--- config.mk ---
export PLATFORM = ihp-sg13g2
export DESIGN_NAME = param_readback_flat
export DESIGN_NICKNAME = d
export VERILOG_FILES = /design/src/rtl/param_readback_if.sv /design/src/rtl/param_readback.sv /design/src/flat_wrapper.sv
export SDC_FILE = /design/constraint.sdc
export NUM_CORES = 1
export LEC_CHECK = 0
export ABC_AREA = 1
export BUFFER_PORTS_ARGS = -buffer_cell sg13g2_buf_2
export CELL_PAD_IN_SITES_DETAIL_PLACEMENT = 1
export CELL_PAD_IN_SITES_GLOBAL_PLACEMENT = 2
export CORE_ASPECT_RATIO = 1.75
export CORE_MARGIN = 17
export CORE_UTILIZATION = 36
export CTS_CLUSTER_SIZE = 8
export DETAILED_ROUTE_END_ITERATION = 16
export PLACE_DENSITY_LB_ADDON = 0.08
export SLEW_MARGIN = 20
export SYNTH_ARGS = -nofsm -noshare
export SYNTH_HDL_FRONTEND = slang
export SYNTH_SLANG_ARGS = --single-unit
--- constraint.sdc ---
create_clock -name clk -period 1.4 [get_ports clk]
set_input_delay 0.28 -clock clk [delete_from_list [all_inputs] [get_ports clk]]
set_output_delay 0.28 -clock clk [all_outputs]
set_load 0.005 [all_outputs]
--- src/rtl/param_readback_if.sv ---
// Byte stream between the parameter readback source and its sink: one byte per
// accepted valid/ready handshake, with frame position and end-of-frame marker.
interface param_readback_if;
    logic [7:0] dout;
    logic       dout_valid;
    logic       dout_ready;
    logic       dout_last;
    logic [4:0] byte_idx;

    modport master (
        output dout,
        output dout_valid,
        output dout_last,
        output byte_idx,
        input  dout_ready
    );

    modport slave (
        input  dout,
        input  dout_valid,
        input  dout_last,
        input  byte_idx,
        output dout_ready
    );
endinterface

--- src/rtl/param_readback.sv ---
// Parameter bank readback: snapshots the 24-byte bank on start and streams it
// byte 0 first, optionally followed by an 8-bit additive checksum byte.
module param_readback #(
    parameter bit CSUM_EN = 1'b1
) (
    input  logic             clk,
    input  logic             reset,
    input  logic [191:0]     params,
    input  logic             start,
    param_readback_if.master stream,
    output logic             busy,
    output logic             done
);
    typedef enum logic [1:0] {
        IDLE = 2'd0,
        SEND = 2'd1,
        CSUM = 2'd2
    } state_t;

    localparam logic [4:0] LAST_PARAM_IDX = 5'd23;
    localparam logic [4:0] CSUM_IDX       = 5'd24;

    function automatic logic [7:0] byte_sel(input logic [191:0] bank, input logic [4:0] k);
        logic [191:0] shifted;
        shifted = bank >> {k, 3'b000};
        return shifted[7:0];
    endfunction

    function automatic logic [7:0] csum_add(input logic [7:0] acc, input logic [7:0] data);
        return acc + data;
    endfunction

    state_t       state_r;
    state_t       state_nxt_s;
    logic [191:0] snap_r;
    logic [191:0] snap_nxt_s;
    logic [7:0]   acc_r;
    logic [7:0]   acc_nxt_s;
    logic [7:0]   sum_s;
    logic [4:0]   idx_r;
    logic [4:0]   idx_nxt_s;
    logic [4:0]   idx_inc_s;
    logic [7:0]   dout_r;
    logic [7:0]   dout_nxt_s;
    logic         valid_r;
    logic         valid_nxt_s;
    logic         last_r;
    logic         last_nxt_s;
    logic         done_r;
    logic         done_nxt_s;
    logic         busy_r;
    logic         busy_nxt_s;
    logic         xfer_s;

    assign xfer_s    = valid_r & stream.dout_ready;
    assign sum_s     = csum_add(acc_r, dout_r);
    assign idx_inc_s = idx_r + 5'd1;

    assign stream.dout       = dout_r;
    assign stream.dout_valid = valid_r;
    assign stream.dout_last  = last_r;
    assign stream.byte_idx   = idx_r;
    assign busy              = busy_r;
    assign done              = done_r;

    // State register
    always_ff @(posedge clk) begin
        if (reset) begin
            state_r <= IDLE;
        end else begin
            state_r <= state_nxt_s;
        end
    end

    // Next-state decode; start only matters in IDLE
    always_comb begin
        state_nxt_s = state_r;
        case (state_r)
            IDLE: begin
                if (start) begin
                    state_nxt_s = SEND;
                end else begin
                    state_nxt_s = IDLE;
                end
            end
            SEND: begin
                if (xfer_s && (idx_r == LAST_PARAM_IDX)) begin
                    if (CSUM_EN) begin
                        state_nxt_s = CSUM;
                    end else begin
                        state_nxt_s = IDLE;
                    end
                end else begin
                    state_nxt_s = SEND;
                end
            end
            CSUM: begin
                if (xfer_s) begin
                    state_nxt_s = IDLE;
                end else begin
                    state_nxt_s = CSUM;
                end
            end
            default: begin
                state_nxt_s = IDLE;
            end
        endcase
    end

    // Next values of the output and datapath registers; holding is the default
    // so an un-accepted byte stays put while the sink stalls.
    always_comb begin
        snap_nxt_s  = snap_r;
        acc_nxt_s   = acc_r;
        idx_nxt_s   = idx_r;
        dout_nxt_s  = dout_r;
        valid_nxt_s = valid_r;
        last_nxt_s  = last_r;
        done_nxt_s  = 1'b0;
        case (state_r)
            IDLE: begin
                if (start) begin
                    // Byte 0 is taken straight from params since the snapshot
                    // is being loaded on this same edge.
                    snap_nxt_s  = params;
                    acc_nxt_s   = 8'd0;
                    idx_nxt_s   = 5'd0;
                    dout_nxt_s  = params[7:0];
                    valid_nxt_s = 1'b1;
                    last_nxt_s  = 1'b0;
                end else begin
                    idx_nxt_s   = 5'd0;
                    dout_nxt_s  = 8'd0;
                    valid_nxt_s = 1'b0;
                    last_nxt_s  = 1'b0;
                end
            end
            SEND: begin
                if (xfer_s) begin
                    acc_nxt_s = sum_s;
                    if (idx_r == LAST_PARAM_IDX) begin
                        if (CSUM_EN) begin
                            idx_nxt_s   = CSUM_IDX;
                            dout_nxt_s  = sum_s;
                            valid_nxt_s = 1'b1;
                            last_nxt_s  = 1'b1;
                        end else begin
                            idx_nxt_s   = 5'd0;
                            dout_nxt_s  = 8'd0;
                            valid_nxt_s = 1'b0;
                            last_nxt_s  = 1'b0;
                            done_nxt_s  = 1'b1;
                        end
                    end else begin
                        idx_nxt_s   = idx_inc_s;
                        dout_nxt_s  = byte_sel(snap_r, idx_inc_s);
                        valid_nxt_s = 1'b1;
                        last_nxt_s  = !CSUM_EN && (idx_inc_s == LAST_PARAM_IDX);
                    end
                end else begin
                    valid_nxt_s = 1'b1;
                end
            end
            CSUM: begin
                if (xfer_s) begin
                    idx_nxt_s   = 5'd0;
                    dout_nxt_s  = 8'd0;
                    valid_nxt_s = 1'b0;
                    last_nxt_s  = 1'b0;
                    done_nxt_s  = 1'b1;
                end else begin
                    valid_nxt_s = 1'b1;
                end
            end
            default: begin
                idx_nxt_s   = 5'd0;
                dout_nxt_s  = 8'd0;
                valid_nxt_s = 1'b0;
                last_nxt_s  = 1'b0;
            end
        endcase
        busy_nxt_s = (state_nxt_s != IDLE);
    end

    // Output and datapath registers; reset clears everything, aborting any frame
    always_ff @(posedge clk) begin
        if (reset) begin
            snap_r  <= 192'd0;
            acc_r   <= 8'd0;
            idx_r   <= 5'd0;
            dout_r  <= 8'd0;
            valid_r <= 1'b0;
            last_r  <= 1'b0;
            done_r  <= 1'b0;
            busy_r  <= 1'b0;
        end else begin
            snap_r  <= snap_nxt_s;
            acc_r   <= acc_nxt_s;
            idx_r   <= idx_nxt_s;
            dout_r  <= dout_nxt_s;
            valid_r <= valid_nxt_s;
            last_r  <= last_nxt_s;
            done_r  <= done_nxt_s;
            busy_r  <= busy_nxt_s;
        end
    end
endmodule

--- src/flat_wrapper.sv ---
// flat-port wrapper written by rule: the top's interface ports become plain ports
module param_readback_flat 
#(
    parameter bit CSUM_EN = 1'b1
)
  (clk, reset, params, start, busy, done, stream_dout, stream_dout_valid, stream_dout_last, stream_byte_idx, stream_dout_ready);
  param_readback_if stream_i ();
  input  logic clk;
  input  logic reset;
  input  logic [191:0] params;
  input  logic start;
  output logic busy;
  output logic done;
  output wire logic [$bits(stream_i.dout)-1:0] stream_dout;
  output wire logic [$bits(stream_i.dout_valid)-1:0] stream_dout_valid;
  output wire logic [$bits(stream_i.dout_last)-1:0] stream_dout_last;
  output wire logic [$bits(stream_i.byte_idx)-1:0] stream_byte_idx;
  input wire logic [$bits(stream_i.dout_ready)-1:0] stream_dout_ready;
  assign stream_dout = stream_i.dout;
  assign stream_dout_valid = stream_i.dout_valid;
  assign stream_dout_last = stream_i.dout_last;
  assign stream_byte_idx = stream_i.byte_idx;
  assign stream_i.dout_ready = stream_dout_ready;
  param_readback #(.CSUM_EN(CSUM_EN)) u_core (.clk(clk), .reset(reset), .params(params), .start(start), .stream(stream_i), .busy(busy), .done(done));
endmodule
==> results of run 1 <==
==> worst reg2reg max path, stage by stage (launching register included) <==
cell      delay, ns
dfrbpq_2       0.20
nand2_2        0.09
xnor2_1        0.15
inv_2          0.08
buf_8          0.10
buf_8          0.06
nand4_1        0.25
nand3_1        0.17
nand3_1        0.11
nand2_1        0.06
a21oi_2        0.06
==> registers in the layout, indices dropped and copies added, names as in the netlist <==
signal	flops
u_core.stream.dout_valid	1
u_core.stream.dout_last	1
u_core.stream.byte_idx	5
u_core.state_r	2
u_core.snap_r	192
u_core.stream.dout	8
u_core.busy	1
u_core.acc_r	8
u_core.done	1
==> cell type report <==
type                    instances  area (um2)
tie cells                     219        1589
repair buffers                446        4277
flip-flops and latches        219       10740
multi-input cells             722        6802
fillers                      3734       26790
clock buffers                  34        1542
inverters                     200        1103
==> where the power goes <==
group	internal (mW)	total, mW	switching, mW
registers	9.03	9.23	0.203
clock network	3.53	5.43	1.90
logic	0.517	1.27	0.751
total	13.1	15.9	2.85
==> logic make-up after synthesis <==
logic type,count (synthesis)
AO/OA/AOI/OAI,529
buffers and inverters,299
flip-flops,219
AND/OR/NAND/NOR,178
XOR/XNOR,15
other,1
==> how the worst min path moves through the flow <==
stage	cells after the start	endpoint	from
4_1_cts	3	u_core.snap_r[2]	params[2]
3_3_place_gp	2	u_core.snap_r[74]	u_core.snap_r[74]
2_1_floorplan	1	u_core.done	u_core.state_r[0]
3_5_place_dp	2	u_core.snap_r[91]	u_core.snap_r[91]
6_report	3	u_core.snap_r[180]	params[180]
5_1_grt	3	u_core.snap_r[40]	params[40]
==> routing by layer <==
metal,vias to the layer above,GRT usage [%]
Metal1,5395,-
Metal2,4715,26.78
Metal3,129,14.56
Metal4,0,0.09231
Metal5,-,0
==> layout by cell type, fill, tap and decap left out, types with 26 or more instances in the layout <==
cell,Yosys,final
dfrbpq_1,219,215
tiehi,1,219
nand3_1,47,47
a22oi_1,89,89
o21ai_1,202,202
buf_2,18,246
inv_1,197,196
buf_8,1,26
a21oi_1,217,215
nand2_1,83,79
buf_16,0,35
buf_1,79,155
==> metrics by stage <==
step	utilization (%)	setup WS [ns]	TNS, ns	power, mW	area [um2]
floorplan	-	0.1427	0	9.861	20960
global placement	45.70	-0.02216	-0.02878	10.53	24140
detailed placement	45.70	-0.06883	-0.2224	10.55	24140
CTS	48.81	-0.01008	-0.01008	16.00	25790
global route	49.30	-0.1087	-0.5604	16.42	26050
finish	49.30	-0.04453	-0.05321	15.94	26050
==> what timing repair did <==
action,in CTS,in global routing
setup buffers,8,13
hold endpoints to repair,0,0
setup endpoints to repair,8,10
pin swaps,11,34
gates resized for setup,15,29
==> out/qor_table.md, run 1 <==
| Step | Item | This run |
|---|---|---|
| yosys | Synth top cells by count | 219 x dfrbpq_1, 217 x a21oi_1, 202 x o21ai_1 |
| timing | Number of slew-limit violations in the final report | 0 |
| timing | Max-fanout violation count | 0 |
| yosys | Complex-gate fraction of the synthesized area | 26.05% |
| timing | Worst Tran Pin Value | 0.2805 ns |
| setup path | Buf+Inv Stages, Crit Path | 3 |
| route | Vias per std cell | 5.565 |
| die | Die Y | 340.9 um |
| placed design | Number of buffers added on ports | 212 |
| placed design | Routability-driven placement congestion ratio | 0.5379 |
| setup path | Depth of the critical timing path with buffers and inverters included | 10 |
| yosys | Fraction of post-synthesis cell area in the top cell type by area | 55.36% |
| hold path | Path type of the worst min-delay path | in2reg |
| final layout | Post-layout instance count excluding filler cells | 1,840 |
| setup path | Critical path destination | u_core.stream.dout[4] |
| route | Post-DR wirelength/cell | 29.57 um |
| status | Violated checks | negative setup slack |
| setup path | Cell breakdown of the critical path | nand2_2 -> xnor2_1 -> inv_2 -> buf_8 -> buf_8 -> nand4_1 -> nand3_1 -> nand3_1 -> nand2_1 -> a21oi_2 |
| timing | Worst slew margin | 88.81% |
| route | DRT antenna net count | 0 |
| clock tree | Clock latency of the later-clocked register in the worst-skew pair | 0.26 ns |
| route | Total number of vias | 10,240 |
| setup path | Startpoint type of the worst setup path | register |
| clock tree | Inserted Clock Buffers | 33 |
| setup path | CP required | 1.54 ns |
| die | Total die area | 0.07139 mm2 |
| timing | Shortest period the worst path allows | 1.445 ns |
| setup path | Worst reg2reg endpoint | u_core.stream.dout[4] |
| timing | Unrepaired setup endpoints after global routing | yes |
| clock tree | Clk pin slew, worst setup/hold paths | 0.03 ns |
| global routing | Aggregate global-route resource usage | 10.01% |
| die | Starting Density | 36.68% |
| route | # DRC | 0 |
| setup path | Worst r2r path cells | 10 |
| flow run | Count of max-cap constraint violations | 0 |
| placed design | Inst Count DP | 1,789 |
| yosys | Syn Inst Count | 1,241 |
| die | Tapcells inserted | 0 |
| pwr | Pwr/cell area | 611.8 mW/mm2 |
| setup path | FF-to-FF setup slack | -0.04 ns |
| setup path | Worst R2R Start | u_core.stream.byte_idx[0] |
| status | Status | finished, violations left |
| setup path | Critical-path top delay cell | nand4_1 |
| route | Detailed-routing wirelength on Metal2 | 31,080 um |
| yosys | Portion of netlist area occupied by mux cells | 0% |
| yosys | Synthesized area per cell | 15.62 um2 |
| setup path | Max incr delay on CP | 0.25 ns |
| global routing | Initial antenna violation count | 0 |
| route | Wire length on Metal3 | 22,330 um |
| global routing | First-pass GRT wire length | 80,490 um |
| final layout | Number of nets in the finished design | 2,037 |
| timing | Worst slack on hold paths | 0.2261 ns |
| timing | Number of endpoints failing setup at the final stage | 2 |
| clock tree | Longest Clk Path Bufs | 3 |
| global routing | Via count of the first global-routing pass | 11,020 |
| die | CORE AREA | 0.05284 mm2 |
| clock tree | Number of clock sinks | 219 |
| final layout | Fraction of layout instances using a drive strength above 1 | 19.35% |
| setup path | Kind of end point of the critical path | register |
| die | DIE WIDTH | 209.4 um |
| final layout | Number of diodes | 0 |
| clock tree | Cts-stage hold buffer count | 0 |
| yosys | Cell accounting for the most synthesized area | dfrbpq_1 |
| yosys | Ranking of synthesized cells by area | dfrbpq_1 55%, a21oi_1 10%, o21ai_1 9.5% |
| yosys | Most used flip-flop cell after synthesis | dfrbpq_1 |
| clock tree | Clock tree root driver cell | buf_16 |
| timing | Final hold violations | 0 |
| timing | Maximum achievable frequency | 692.3 MHz |
| clock tree | H-tree depth reported by CTS | 2 |
| yosys | Xor/xnor cell area share of the yosys netlist | 1.124% |
| yosys | Most numerous cell in the Yosys netlist | dfrbpq_1 |
| route | Iteration-0 DRC Markers | 528 |
| route | Highest metal layer with signal wires | Metal4 |
| timing | Portion of the clock cycle consumed by the worst path in the final layout | 103.2% |
| yosys | Netlist area before placement | 0.01938 mm2 |
| route | Routed wire length on Metal4 | 991 um |
| die | I/O pin cnt | 213 |
| route | Routed Wire Length | 54,400 um |
| route | Number of detailed-routing iterations run before antenna repair | 4 |
| setup path | Worst-path fanout max | 4 |
| yosys | Sequential-to-total area share from yosys stat | 55.36% |
| yosys | Post-synth cell types | 29 |
| yosys | Total of flip-flops plus latches after synthesis | 219 |
| yosys | Simple-Gate Fraction of Synth Area | 7.743% |
| pwr | Static leakage | 1649 nW |
| timing | Post-route worst setup slack | -0.04453 ns |
| yosys | Largest family of logic cells by synthesized area | compound AO/OA/AOI/OAI gates |
| die | Site Rows | 80 |
| global routing | Maximum number of pins on one net before global-route repair | 9 |
| setup path | Category of cells accounting for the largest share of critical-path delay | simple AND/OR/NAND/NOR gates |
| setup path | Launch point of the critical path | u_core.stream.byte_idx[0] |
| placed design | Detailed placer's ending HPWL | 45,500 um |
| setup path | Category of the most critical setup path | reg2reg |
| yosys | Synthesis warning total | 1 |
| final layout | Post-synthesis to final-layout area growth | 34.40% |
| setup path | Critical path arrival | 1.58 ns |
| timing | Setup Skew | 0.009888 ns |
| clock tree | TritonCTS clock tree | done |
| pwr | Worst voltage drop across the vdd grid | 16,450 uV |
| global routing | Overflow left after global routing | 0 |
(Power assumes the default switching activity.)
==> run 2: changes to the inputs <==
- GPL_TIMING_DRIVEN: not set -> 0
==> run 2 against run 1 <==
Compared with the run above:
- the flow still finishes with violations (negative setup slack)
- clock skew shrank 0.0012 ns
- via count is 5.0% higher
- register-to-register slack worse by 0.23 ns
- setup slack worse by 0.23 ns
- first-iteration DRC count rose by 26%
- wire length is 18% higher
- critical endpoint is now u_core.stream.dout[2]
- largest power group unchanged
==> out/qor_table.md, run 2 (synthesis gave the netlist of run 1 again) <==
| Step | Item | This run | vs previous |
|---|---|---|---|
| setup path | Worst-path fanout max | 8 | +4 |
| timing | Unrepaired setup endpoints after global routing | yes |  |
| clock tree | Clk pin slew, worst setup/hold paths | 0.03 ns | about the same |
| setup path | Critical path arrival | 1.80 ns | +0.22 ns |
| final layout | Top library cells by usage in the layout, fill and taps aside | 256 x buf_2, 219 x tiehi, 217 x dfrbpq_1, 215 x a21oi_1, 202 x o21ai_1 |  |
| clock tree | Cts-stage hold buffer count | 0 | unchanged |
| route | Routed Wire Length | 64,310 um | +18% |
| setup path | Kind of end point of the critical path | register |  |
| timing | Worst Tran Pin Value | 0.3359 ns | +0.05546 ns |
| setup path | Startpoint type of the worst setup path | register |  |
| setup path | Critical-path top delay cell | dfrbpq_2 |  |
| global routing | Initial antenna violation count | 0 | unchanged |
| timing | Setup Skew | 0.008684 ns | -0.001204 ns |
| placed design | Dpl ws | -0.8939 ns | -0.8250 ns |
| setup path | Category of the most critical setup path | reg2reg |  |
| pwr | Pwr/cell area | 602.3 mW/mm2 | -1.5% |
| final layout | Post-synthesis to final-layout area growth | 37.76% |  |
| final layout | Filler Cells Inserted | 3,665 | -1.8% |
| route | # DRC | 0 | unchanged |
| clock tree | Clock latency of the later-clocked register in the worst-skew pair | 0.26 ns | about the same |
| timing | Shortest period the worst path allows | 1.671 ns | +0.2264 ns |
| setup path | Cell breakdown of the critical path | nand2_2 -> xnor2_1 -> buf_8 -> buf_2 -> buf_8 -> nand3_1 -> a22oi_1 -> o21ai_1 -> a22oi_1 -> a21oi_1 |  |
| timing | Number of endpoints failing setup at the final stage | 8 | +6 |
| hold path | Sink of the worst hold path | u_core.busy |  |
| clock tree | H-tree depth reported by CTS | 2 | unchanged |
| hold path | Path type of the worst min-delay path | in2reg |  |
| route | Wire length on Metal3 | 25,220 um | +13% |
| timing | Worst slew margin | 86.60% | -2.2 points |
| setup path | Max incr delay on CP | 0.23 ns | -0.02 ns |
| placed design | Routability-driven placement congestion ratio | 0.5227 | -2.8% |
| flow run | Count of max-cap constraint violations | 0 | unchanged |
| timing | Max-fanout violation count | 0 | unchanged |
| route | DRT antenna net count | 0 | unchanged |
| route | Detailed-routing wirelength on Metal2 | 36,010 um | +16% |
| hold path | Worst hold path stage count | 2 | -1 |
| status | Violated checks | negative setup slack |  |
| timing | Worst slack on hold paths | 0.1565 ns | -0.06963 ns |
| clock tree | Number of clock sinks | 219 | unchanged |
| die | Site Rows | 80 | unchanged |
| timing | Final hold violations | 0 | unchanged |
| pwr | Static leakage | 1635 nW | -0.82% |
| setup path | Buf+Inv Stages, Crit Path | 3 | unchanged |
| setup path | CP required | 1.53 ns | about the same |
| pwr | Power dissipated by switching net loads | 2.975 mW | +4.2% |
| setup path | Worst reg2reg endpoint | u_core.stream.dout[2] |  |
| die | Tapcells inserted | 0 | unchanged |
| die | Starting Density | 36.68% | unchanged |
| final layout | Number of flip-flops under the largest register name | 192 | unchanged |
| pwr | Internal power contribution | 13.10 mW | +0.18% |
| route | Number of detailed-routing iterations run before antenna repair | 4 | unchanged |
| setup path | Worst R2R Start | u_core.stream.byte_idx[0] |  |
| final layout | Most common library cell in the layout ignoring fill and taps | buf_2 |  |
| setup path | Category of cells accounting for the largest share of critical-path delay | compound AO/OA/AOI/OAI gates |  |
| global routing | First-pass GRT wire length | 90,760 um | +13% |
| route | Vias per std cell | 5.837 | +4.9% |
| die | Total die area | 0.07139 mm2 | unchanged |
| global routing | Aggregate global-route resource usage | 11.73% | +1.7 points |
| pwr | Worst voltage drop across the vdd grid | 14,870 uV | -9.6% |
| pwr | Switching part of the total power | 18.50% | +0.59 points |
| final layout | Fraction of layout instances using a drive strength above 1 | 21.24% | +1.9 points |
| clock tree | Clock tree root driver cell | buf_16 |  |
| global routing | Via count of the first global-routing pass | 11,170 | +1.4% |
| final layout | Number of nets in the finished design | 2,038 | +0.049% |
| clock tree | Longest Clk Path Bufs | 3 | unchanged |
| pwr | Sequential share of power | 57.3% | -0.6 points |
| pwr | Clock network fraction of total power | 34.1% | about the same |
| route | Post-DR wirelength/cell | 34.93 um | +18% |
| die | Die Y | 340.9 um | unchanged |
| global routing | Overflow left after global routing | 0 | unchanged |
| die | I/O pin cnt | 213 | unchanged |
| status | Status | finished, violations left |  |
| die | DIE WIDTH | 209.4 um | unchanged |
| hold path | Worst hold start | reset |  |
| die | CORE AREA | 0.05284 mm2 | unchanged |
| route | Routed wire length on Metal4 | 3079 um | +210% |
| timing | Maximum achievable frequency | 598.5 MHz | -14% |
| route | Total number of vias | 10,750 | +5.0% |
| placed design | Detailed placer's ending HPWL | 52,620 um | +16% |
| clock tree | Inserted Clock Buffers | 33 | unchanged |
| setup path | FF-to-FF setup slack | -0.27 ns | -0.23 ns |
| route | Iteration-0 DRC Markers | 663 | +26% |
| clock tree | TritonCTS clock tree | done |  |
| final layout | Register with the most flip-flops | u_core.snap_r |  |
| timing | Post-route worst setup slack | -0.2709 ns | -0.2264 ns |
| global routing | Maximum number of pins on one net before global-route repair | 9 | unchanged |
| final layout | Number of diodes | 0 | unchanged |
| timing | Portion of the clock cycle consumed by the worst path in the final layout | 119.3% | +16 points |
| timing | Number of slew-limit violations in the final report | 0 | unchanged |
| pwr | Combinational Power Share | 8.6% | +0.6 points |
| setup path | Worst r2r path cells | 10 | unchanged |
| placed design | Number of buffers added on ports | 211 | -0.47% |
run 2: cell types whose count changed in the layout (fill, tap and decap cells not counted), sizes merged:
| cell | change |
|---|---|
| buf | +1 |
run 2: per-layer routing:
layer   global-route usage, %  share of wire, %  vias up
Metal1                      -                 -     5402
Metal2                  31.99                56     5063
Metal3                  16.25                39      281
Metal4                 0.5477               4.8        0
Metal5                      0                 0        -
run 2: final cells by class:
cell class              count  area (um2)  area share (%)
flip-flops and latches    219       10730           40.20
multi-input cells         722        6809           25.50
repair buffers            351        3778           14.15
tie cells                 219        1589           5.953
clock buffers              34        1542           5.776
plain buffers              96        1129           4.227
inverters                 200        1119           4.193
run 2: stage by stage:
step	area, um2	std cells	setup TNS [ns]	power (mW)	util (%)
global route	26700	1841	-2.513	16.52	50.53
detailed placement	23570	1766	-78.13	10.55	44.62
CTS	26410	1829	-1.294	16.06	49.98
global placement	22880	1670	-31.19	10.42	43.30
finish	26700	1841	-1.429	16.08	50.53
floorplan	20960	1459	0	9.861	-
run 2: worst max path at each step:
stage	start	end	cells after the start	slack [ns]
after CTS	u_core.stream.byte_idx[0]	u_core.stream.dout[1]	12	-0.19
final	u_core.stream.byte_idx[0]	u_core.stream.dout[2]	10	-0.27
after detailed placement	u_core.stream.byte_idx[0]	u_core.stream.dout[2]	12	-0.89
after global routing	u_core.stream.byte_idx[0]	u_core.stream.dout[2]	11	-0.38
after global placement	u_core.stream.byte_idx[0]	u_core.stream.dout[1]	10	-0.42
after floorplan	u_core.stream.byte_idx[1]	u_core.stream.dout[6]	11	0.14
run 2: repair_timing:
item,in CTS,in global routing
setup buffers,32,12
cloned,0,0
endpoints found under the setup margin,191,180
gates resized for setup,175,48
pin swaps,38,33
run 2: power by group through the flow:
| stage | Sequential (mW) | Combinational [mW] | Clock, mW |
|---|---|---|---|
| after floorplan | 9.20 | 0.661 | 0 |
| after global placement | 9.27 | 1.16 | 0 |
| after detailed placement | 9.28 | 1.27 | 0 |
| after CTS | 9.22 | 1.33 | 5.51 |
| after global routing | 9.25 | 1.54 | 5.73 |
| final | 9.22 | 1.38 | 5.48 |
==> run 3: changes to the inputs <==
- SKIP_LAST_GASP: not set -> 1
==> run 3 against run 2 <==
Compared with the run above:
- the flow still finishes with violations (negative setup slack)
- die area did not move
- final cell count unchanged
- flip-flop and latch count did not move
- design area about the same
- wire length barely moved
- critical endpoint unchanged
- highest routed layer unchanged
- sequential share of layout area barely moved
- maximum frequency fell by 0.78%
==> out/qor_table.md, run 3 (synthesis gave the netlist of run 1 again) <==
| Step | Item | This run | vs previous |
|---|---|---|---|
| status | Status | finished, violations left |  |
| status | Violated checks | negative setup slack |  |
| final layout | Combined flip-flop and latch cell area | 0.01073 mm2 | unchanged |
| route | Vias per std cell | 5.839 | about the same |
| final layout | Non-Filler Cell Area, Final | 0.02669 mm2 | about the same |
| clock tree | H-tree depth reported by CTS | 2 | unchanged |
| final layout | Number of diodes | 0 | unchanged |
| final layout | Post-route core utilization | 50.52% | about the same |
| global routing | First-pass GRT wire length | 90,760 um | unchanged |
| placed design | Detailed placer's ending HPWL | 52,620 um | unchanged |
| die | DIE WIDTH | 209.4 um | unchanged |
| die | Die Y | 340.9 um | unchanged |
| timing | Portion of the clock cycle consumed by the worst path in the final layout | 120.3% | +0.94 points |
| placed design | Dpl ws | -0.8939 ns | unchanged |
| die | Total die area | 0.07139 mm2 | unchanged |
| die | Tapcells inserted | 0 | unchanged |
| die | Site Rows | 80 | unchanged |
| timing | Unrepaired setup endpoints after global routing | yes |  |
| setup path | Kind of end point of the critical path | register |  |
| final layout | Register with the most flip-flops | u_core.snap_r |  |
| clock tree | Clk pin slew, worst setup/hold paths | 0.03 ns | about the same |
| timing | Shortest period the worst path allows | 1.684 ns | +0.01320 ns |
| timing | Final hold violations | 0 | unchanged |
| setup path | Worst r2r path cells | 10 | unchanged |
| clock tree | Inserted Clock Buffers | 33 | unchanged |
| hold path | Worst hold start | reset |  |
| pwr | Pwr/cell area | 602.3 mW/mm2 | about the same |
| global routing | Aggregate global-route resource usage | 11.73% | unchanged |
| placed design | Number of buffers added on ports | 211 | unchanged |
| timing | Number of slew-limit violations in the final report | 0 | unchanged |
| die | I/O pin cnt | 213 | unchanged |
| route | Wire length on Metal3 | 25,230 um | about the same |
| timing | Setup Skew | 0.008866 ns | +0.0001819 ns |
| setup path | Startpoint type of the worst setup path | register |  |
| route | DRT antenna net count | 0 | unchanged |
| route | Post-DR wirelength/cell | 34.90 um | about the same |
| final layout | Filler Cells Inserted | 3,666 | +0.027% |
| setup path | Category of the most critical setup path | reg2reg |  |
| clock tree | Number of clock sinks | 219 | unchanged |
| placed design | Post-detailed-placement cell area | 0.02357 mm2 | unchanged |
| final layout | Most common library cell in the layout ignoring fill and taps | buf_2 |  |
| global routing | Via count of the first global-routing pass | 11,170 | unchanged |
| final layout | Multi-input combinational cell area | 0.006809 mm2 | unchanged |
| setup path | Worst R2R Start | u_core.stream.byte_idx[0] |  |
| timing | Worst slew margin | 86.54% | about the same |
| route | # DRC | 0 | unchanged |
| die | CORE AREA | 0.05284 mm2 | unchanged |
| final layout | Number of nets in the finished design | 2,038 | unchanged |
| clock tree | Cts-stage hold buffer count | 0 | unchanged |
| pwr | Worst voltage drop across the vdd grid | 14,840 uV | -0.24% |
| placed design | Routability-driven placement congestion ratio | 0.5227 | unchanged |
| route | Number of detailed-routing iterations run before antenna repair | 5 | +1 |
| global routing | Maximum number of pins on one net before global-route repair | 9 | unchanged |
| route | Total number of vias | 10,750 | +0.028% |
| global routing | Initial antenna violation count | 0 | unchanged |
| setup path | Critical path arrival | 1.81 ns | about the same |
| route | Routed wire length on Metal4 | 3116 um | +1.2% |
| route | Detailed-routing wirelength on Metal2 | 35,890 um | -0.31% |
| setup path | Critical path destination | u_core.stream.dout[2] |  |
| pwr | Static leakage | 1635 nW | about the same |
| final layout | Number of flip-flops under the largest register name | 192 | unchanged |
| setup path | Launch point of the critical path | u_core.stream.byte_idx[0] |  |
| setup path | FF-to-FF setup slack | -0.28 ns | about the same |
| clock tree | Longest Clk Path Bufs | 3 | unchanged |
| clock tree | Clock tree root driver cell | buf_16 |  |
| setup path | Worst-path fanout max | 8 | unchanged |
| timing | Worst Tran Pin Value | 0.3375 ns | +0.001595 ns |
| die | Starting Density | 36.68% | unchanged |
| timing | Maximum achievable frequency | 593.8 MHz | -0.78% |
| final layout | Post-synthesis to final-layout area growth | 37.73% | about the same |
| setup path | CP required | 1.53 ns | about the same |
| hold path | Path type of the worst min-delay path | in2reg |  |
| route | Iteration-0 DRC Markers | 664 | +0.15% |
| timing | Max-fanout violation count | 0 | unchanged |
| timing | Post-route worst setup slack | -0.2841 ns | -0.01320 ns |
| final layout | Fraction of layout instances using a drive strength above 1 | 21.24% | unchanged |
| final layout | Top library cells by usage in the layout, fill and taps aside | 257 x buf_2, 219 x tiehi, 217 x dfrbpq_1, 215 x a21oi_1, 202 x o21ai_1 |  |
| timing | Worst slack on hold paths | 0.1566 ns | +0.0001120 ns |
| timing | Number of endpoints failing setup at the final stage | 8 | unchanged |
| pwr | Post-layout total power | 16.08 mW | about the same |
| setup path | Worst reg2reg endpoint | u_core.stream.dout[2] |  |
| clock tree | Clock latency of the later-clocked register in the worst-skew pair | 0.26 ns | about the same |
| global routing | Overflow left after global routing | 0 | unchanged |
| route | Routed Wire Length | 64,250 um | about the same |
| flow run | Count of max-cap constraint violations | 0 | unchanged |
| clock tree | TritonCTS clock tree | done |  |
-- run 3: stage by stage --
| stage | std cells | setup TNS (ns) |
|---|---|---|
| finish | 1841 | -1.441 |
| global route | 1841 | -2.540 |
| CTS | 1829 | -1.294 |
| detailed placement | 1766 | -78.13 |
| global placement | 1670 | -31.19 |
| floorplan | 1459 | 0 |
-- run 3: power by group --
group	internal (mW)	switching [mW]	total (mW)
sequential	9.03	0.189	9.22
combinational	0.541	0.841	1.38
clock	3.53	1.94	5.48
-- run 3: timing repair --
action,CTS,global route
pin swaps,38,33
setup buffers,32,12
hold endpoints to repair,0,0
resized for setup,175,47
endpoints found under the setup margin,191,180
-- run 3: layout make-up --
cell class                      count  share of cell area (%)
Buffer                             96                   4.228
Clock buffer                       34                   5.778
Inverter                          200                   4.194
Multi-Input combinational cell    722                   25.51
Sequential cell                   219                   40.21
Tie cell                          219                   5.954
Timing Repair Buffer              351                   14.13
-- run 3: layer usage --
layer	up-vias	global-route usage [%]	part of all wire, %
Metal5	-	0	0
Metal1	5402	-	-
Metal2	5053	31.99	56
Metal3	294	16.25	39
Metal4	0	0.5477	4.9
-- run 3: critical path: stages (launching register included) --
cell	delay, ns
dfrbpq_2	0.23
nand2_2	0.11
xnor2_1	0.15
buf_8	0.13
buf_2	0.11
buf_8	0.10
nand3_1	0.15
a22oi_1	0.15
o21ai_1	0.13
a22oi_1	0.19
a21oi_1	0.10
-- run 3: worst min path at each step --
stage / endpoint / slack (ns) / cells after the start
2_1_floorplan: u_core.done / 0.25 / 1
3_3_place_gp: u_core.done / 0.26 / 1
3_5_place_dp: u_core.done / 0.26 / 1
4_1_cts: u_core.busy / 0.12 / 2
5_1_grt: u_core.busy / 0.13 / 2
6_report: u_core.busy / 0.16 / 2
